`config.mk`:
```
export PLATFORM = ihp-sg13g2
export DESIGN_NAME = gpio_in_conditioner
export DESIGN_NICKNAME = d
export VERILOG_FILES = /design/src/rtl/gpio_pkg.sv /design/src/rtl/gpio_debounce_bit.sv /design/src/rtl/gpio_in_conditioner.sv
export SDC_FILE = /design/constraint.sdc
export NUM_CORES = 1
export LEC_CHECK = 0
export BUFFER_PORTS_ARGS = -buffer_cell sg13g2_buf_4
export CORE_MARGIN = 24
export CORE_UTILIZATION = 35
export CTS_BUF_LIST = sg13g2_buf_8
export DETAILED_ROUTE_END_ITERATION = 10
export HOLD_SLACK_MARGIN = 0.1
export PLACE_DENSITY = 0.62
export SKIP_CTS_REPAIR_TIMING = 1
export SYNTH_ARGS = -nofsm -noshare
export SYNTH_HDL_FRONTEND = slang
export SYNTH_SLANG_ARGS = --single-unit
```
`constraint.sdc`:
```
create_clock -name clk -period 1.19 [get_ports clk]
set_input_delay 0.1785 -clock clk [delete_from_list [all_inputs] [get_ports clk]]
set_output_delay 0.1785 -clock clk [all_outputs]
set_load 0.1 [all_outputs]
```
`src/rtl/gpio_pkg.sv`:
```
// Register map and field widths shared by the GPIO input conditioner.
package gpio_pkg;
  localparam logic [7:0] ADDR_DATA    = 8'h00;
  localparam logic [7:0] ADDR_RISE_EN = 8'h04;
  localparam logic [7:0] ADDR_FALL_EN = 8'h08;
  localparam logic [7:0] ADDR_IRQ_EN  = 8'h0C;
  localparam logic [7:0] ADDR_STATUS  = 8'h10;
  localparam logic [7:0] ADDR_DIV     = 8'h14;
  localparam int         DIV_W        = 16;
endpackage

```
`src/rtl/gpio_debounce_bit.sv`:
```
// One GPIO bit: 2-flop synchronizer, tick-gated debounce counter and clean level.
module gpio_debounce_bit #(
  parameter int STABLE = 4
) (
  input  logic clk,
  input  logic rst_n,
  input  logic pin_i,
  input  logic tick_i,
  output logic clean_o,
  output logic rise_o,
  output logic fall_o
);
  localparam int CW = $clog2(STABLE);

  logic          meta_q, sync_q, clean_q, clean_d, accept;
  logic [CW-1:0] dcnt_q, dcnt_d;

  // A new level is taken on the STABLE-th consecutive differing tick.
  assign accept = tick_i && (sync_q != clean_q) && (dcnt_q == CW'(STABLE - 1));

  always_comb begin
    dcnt_d  = dcnt_q;
    clean_d = clean_q;
    if (tick_i) begin
      if (sync_q == clean_q) begin
        dcnt_d = '0;
      end else if (accept) begin
        clean_d = sync_q;
        dcnt_d  = '0;
      end else begin
        dcnt_d = dcnt_q + 1'b1;
      end
    end
  end

  always_ff @(posedge clk or negedge rst_n) begin
    if (!rst_n) begin
      meta_q  <= 1'b0;
      sync_q  <= 1'b0;
      clean_q <= 1'b0;
      dcnt_q  <= '0;
    end else begin
      meta_q  <= pin_i;
      sync_q  <= meta_q;
      clean_q <= clean_d;
      dcnt_q  <= dcnt_d;
    end
  end

  assign clean_o = clean_q;
  assign rise_o  = accept &  sync_q;
  assign fall_o  = accept & ~sync_q;
endmodule

```
`src/rtl/gpio_in_conditioner.sv`:
```
// GPIO input stage: prescaled per-bit debounce, edge capture into W1C STATUS, level irq.
module gpio_in_conditioner
  import gpio_pkg::*;
#(
  parameter int WIDTH     = 32,
  parameter int STABLE    = 4,
  parameter int DIV_RESET = 0
) (
  input  logic             clk,
  input  logic             rst_n,
  input  logic [WIDTH-1:0] gpio_pin_i,
  input  logic             wr_en_i,
  input  logic             rd_en_i,
  input  logic [7:0]       addr_i,
  input  logic [31:0]      wdata_i,
  output logic [31:0]      rdata_o,
  output logic [WIDTH-1:0] gpio_clean_o,
  output logic             irq_o
);
  logic [DIV_W-1:0] div_q, cnt_q, cnt_d;
  logic [WIDTH-1:0] rise_en_q, fall_en_q, irq_en_q, status_q, status_d;
  logic [WIDTH-1:0] clean, rise, fall, clr;
  logic             tick, irq_q;
  logic             wr_rise, wr_fall, wr_irq, wr_stat, wr_div;

  assign wr_rise = wr_en_i && (addr_i == ADDR_RISE_EN);
  assign wr_fall = wr_en_i && (addr_i == ADDR_FALL_EN);
  assign wr_irq  = wr_en_i && (addr_i == ADDR_IRQ_EN);
  assign wr_stat = wr_en_i && (addr_i == ADDR_STATUS);
  assign wr_div  = wr_en_i && (addr_i == ADDR_DIV);

  // Writing DIV restarts the prescaler so the new period starts cleanly.
  assign tick  = (cnt_q == div_q);
  assign cnt_d = (wr_div || tick) ? '0 : cnt_q + 1'b1;

  for (genvar i = 0; i < WIDTH; i++) begin : g_bit
    gpio_debounce_bit #(.STABLE(STABLE)) u_db (
      .clk    (clk),
      .rst_n  (rst_n),
      .pin_i  (gpio_pin_i[i]),
      .tick_i (tick),
      .clean_o(clean[i]),
      .rise_o (rise[i]),
      .fall_o (fall[i])
    );
  end

  // Same-cycle capture beats the W1C clear.
  assign clr      = wr_stat ? wdata_i[WIDTH-1:0] : '0;
  assign status_d = (status_q & ~clr) | (rise & rise_en_q) | (fall & fall_en_q);

  always_ff @(posedge clk or negedge rst_n) begin
    if (!rst_n) begin
      div_q     <= DIV_W'(DIV_RESET);
      cnt_q     <= '0;
      rise_en_q <= '0;
      fall_en_q <= '0;
      irq_en_q  <= '0;
      status_q  <= '0;
      irq_q     <= 1'b0;
    end else begin
      cnt_q    <= cnt_d;
      status_q <= status_d;
      irq_q    <= |(status_q & irq_en_q);
      if (wr_div)  div_q     <= wdata_i[DIV_W-1:0];
      if (wr_rise) rise_en_q <= wdata_i[WIDTH-1:0];
      if (wr_fall) fall_en_q <= wdata_i[WIDTH-1:0];
      if (wr_irq)  irq_en_q  <= wdata_i[WIDTH-1:0];
    end
  end

  always_comb begin
    rdata_o = '0;
    if (rd_en_i) begin
      case (addr_i)
        ADDR_DATA:    rdata_o = 32'(clean);
        ADDR_RISE_EN: rdata_o = 32'(rise_en_q);
        ADDR_FALL_EN: rdata_o = 32'(fall_en_q);
        ADDR_IRQ_EN:  rdata_o = 32'(irq_en_q);
        ADDR_STATUS:  rdata_o = 32'(status_q);
        ADDR_DIV:     rdata_o = 32'(div_q);
        default:      rdata_o = '0;
      endcase
    end
  end

  assign gpio_clean_o = clean;
  assign irq_o        = irq_q;
endmodule
```
==> results.cfg <==
[placed_design]
placed_cells = 1857
port_buffers = 140
gp_congestion = 0.506
hpwl_um = 52100

[timing]
slew_headroom = 0.900
hold_ws_ps = 142
setup_tns_ps = -32320
rsz0062_at_grt = true
skew_ps = 8.29
drv_fanout = 0
setup_ws_ps = -303
fmax_ghz = 0.670
hold_viol = 0
report.final.slew_viol_count = 0
finalSetupViolCount = 177
worst_pin_slew_ps = 250
fin_crit_ps = 1490
period_share = 1.25

[critical_path]
rr_worst_depth = 8
cp-start-kind = primary input
crit_fanout = 7
cp.required_ps = 1010
rrSetupSlack_ps = -270
end_kind = output pin
worstPathArrival_ps = 1310
r2r_end = g_bit[5].u_db.clean_o
startpoint = addr_i[4]
reg2reg_from = cnt_q[14]
crit_type = in -> out

[global_route]
grt_pass1_wl_um = 95900
grt-ovfl-total = 0
grt_start_max_net_pins = 9
grt_pass1_vias = 12627
grt.total_usage = 0.0779
antenna_found_initial = 0

[cts]
ctsRootBufferMaster = buf_8
clk_latency_ps = 300
htree_levels = 3
cts.sinks = 321
clk_pin_slew_ps = 30
numCtsBuffers = 50
cts_tree = built
clock_path_buffers = 3

[status]
violations = setup timing
outcome = finished, violations left

[die]
die-width_um = 327
start_util = 0.354
die-area_mm2 = 0.107
core_mm2 = 0.0770
die_h_um = 327
tapCellCount = 0
fp-row-count = 73
io_pins = 141

[logic_synthesis]
synth_seq_cells = 321
synthCells = 1527
synth_area_leaders = dfrbpq_1 58%, o21ai_1 7.3%, nand2_1 4.7%
post_synth.cell_area_avg_um2 = 17.9
ys.flop_type = dfrbpq_1
synth_top_cell_area_share = 0.577
syn-cell-area_mm2 = 0.0273
synth_fp_nets = 1603
ys_types = 33
ys_warn_count = 1
yosysMostFrequentCell = dfrbpq_1
seq_area_frac_synth = 0.577
synth_commonest_cells = 321 x dfrbpq_1, 218 x o21ai_1, 176 x nand2_1, 129 x nor2b_1, 84 x nand3_1
yosysTopAreaCell = dfrbpq_1

[drt]
wl_metal2_um = 35800
first_pass_iters = 4
wl_metal4_um = 2570
routed_via_density = 6.40
wire_per_inst_um = 33.6
detail_route.wirelength_um = 67400
wl_metal3_um = 29000
via_count = 12826
highest_layer = Metal5
postRouteAntennaNets = 0
drt-initial-drc-count = 904
drc = 0

[pwr]
vdd_drop_max_uv = 17300
power.density_mw_per_mm2 = 859
p_leak_nw = 2820

[min_path]
hold_depth = 3
whs_endpoint = irq_en_q[25]
min_path_type = in -> reg
hp-start = wdata_i[25]

[final_layout]
num-fill-cells = 4309
finalNonFillerCells = 2003
drive_above_1_share = 0.288
syn_to_final_growth_pct = 36.6
fin_nets = 2072
n_antenna_cell = 0

[flow_run]
drv_cap = 0
## critical path, stage by stage
cell and delay (ps):
buf_16 60, nor4_2 180, buf_8 130, and3_2 170
buf_8 110, buf_8 80, a221oi_1 80, a21oi_2 160
buf_8 160
## cell usage in the layout, fill, tap and decap left out, types with 25 or more instances in the layout
cell           Yosys  layout
nand3_1           84      84
nor2_1            54      33
buf_4             12     138
xor2_1            26      26
buf_8              4     180
nand2_2            3      29
a21oi_2            0      40
o21ai_1          218     218
nor2_2             9      30
inv_1             44      44
mux2_1            44      44
buf_2             44      43
a21oi_1           65      25
buf_16             1      46
dlygate4sd3_1      0      35
a22oi_1           77      77
nor3_2             1      35
a21o_1            42      42
buf_1             57     150
nand2_1          176     150
nor2b_1          129     128
dfrbpq_1         321     306
## worst max path at each step
stage | endpoint | slack, ps | depth (start not counted)
finish | rdata_o[1] | -300 | 9
global route | g_bit[5].u_db.clean_o | -380 | 8
CTS | g_bit[7].u_db.dcnt_q[0] | -520 | 8
detailed placement | g_bit[7].u_db.dcnt_q[0] | -510 | 8
global placement | g_bit[19].u_db.dcnt_q[0] | -490 | 8
floorplan | rdata_o[6] | -210 | 6
## power breakdown
| part | internal (mW) | total (mW) | switching, mW |
|---|---|---|---|
| Sequential | 16.5 | 17.6 | 1.10 |
| Combinational | 3.94 | 8.12 | 4.18 |
| Clock | 3.54 | 6.33 | 2.78 |
| Total | 24.0 | 32.0 | 8.07 |
## area by class of cell
cell class | instances | area (um2) | area share
multi-input cells | 1044 | 10900 | 0.291
inverters | 44 | 241 | 0.00648
clock buffers | 57 | 1340 | 0.0361
flip-flops and latches | 321 | 15800 | 0.423
clock inverters | 2 | 23.6 | 0.000633
repair buffers | 535 | 9040 | 0.243
## state kept, by name, summed over array words and instances, names as in the netlist
register,cells
g_bit.u_db.dcnt_q,64
fall_en_q,32
g_bit.u_db.clean_o,32
g_bit.u_db.meta_q,32
g_bit.u_db.sync_q,32
irq_en_q,32
rise_en_q,32
status_q,32
cnt_q,16
div_q,16
irq_o,1
## routing by layer
layer,vias up,GRT usage
Metal1,6498,-
Metal2,5963,0.192
Metal3,361,0.124
Metal4,4,0.00163
Metal5,-,0
## through the flow
step            util  power [mW]  cell area [um2]  worst slack (ps)
2_1_floorplan      -        22.7            27700              -205
3_3_place_gp   0.415        23.8            31900              -495
3_5_place_dp   0.415        24.0            32000              -509
4_1_cts        0.433        30.2            33300              -523
5_1_grt        0.484        33.1            37300              -379
6_report       0.484        32.0            37300              -303
## kinds of logic after synthesis
| family | count (synthesis) | synth area share |
|---|---|---|
| mux | 44 | 0.0293 |
| xor+xnor | 31 | 0.0165 |
| flops | 321 | 0.577 |
| simple gates | 549 | 0.174 |
| compound gates | 420 | 0.154 |
| buf+inv | 162 | 0.0501 |
(Power assumes the default switching activity.)
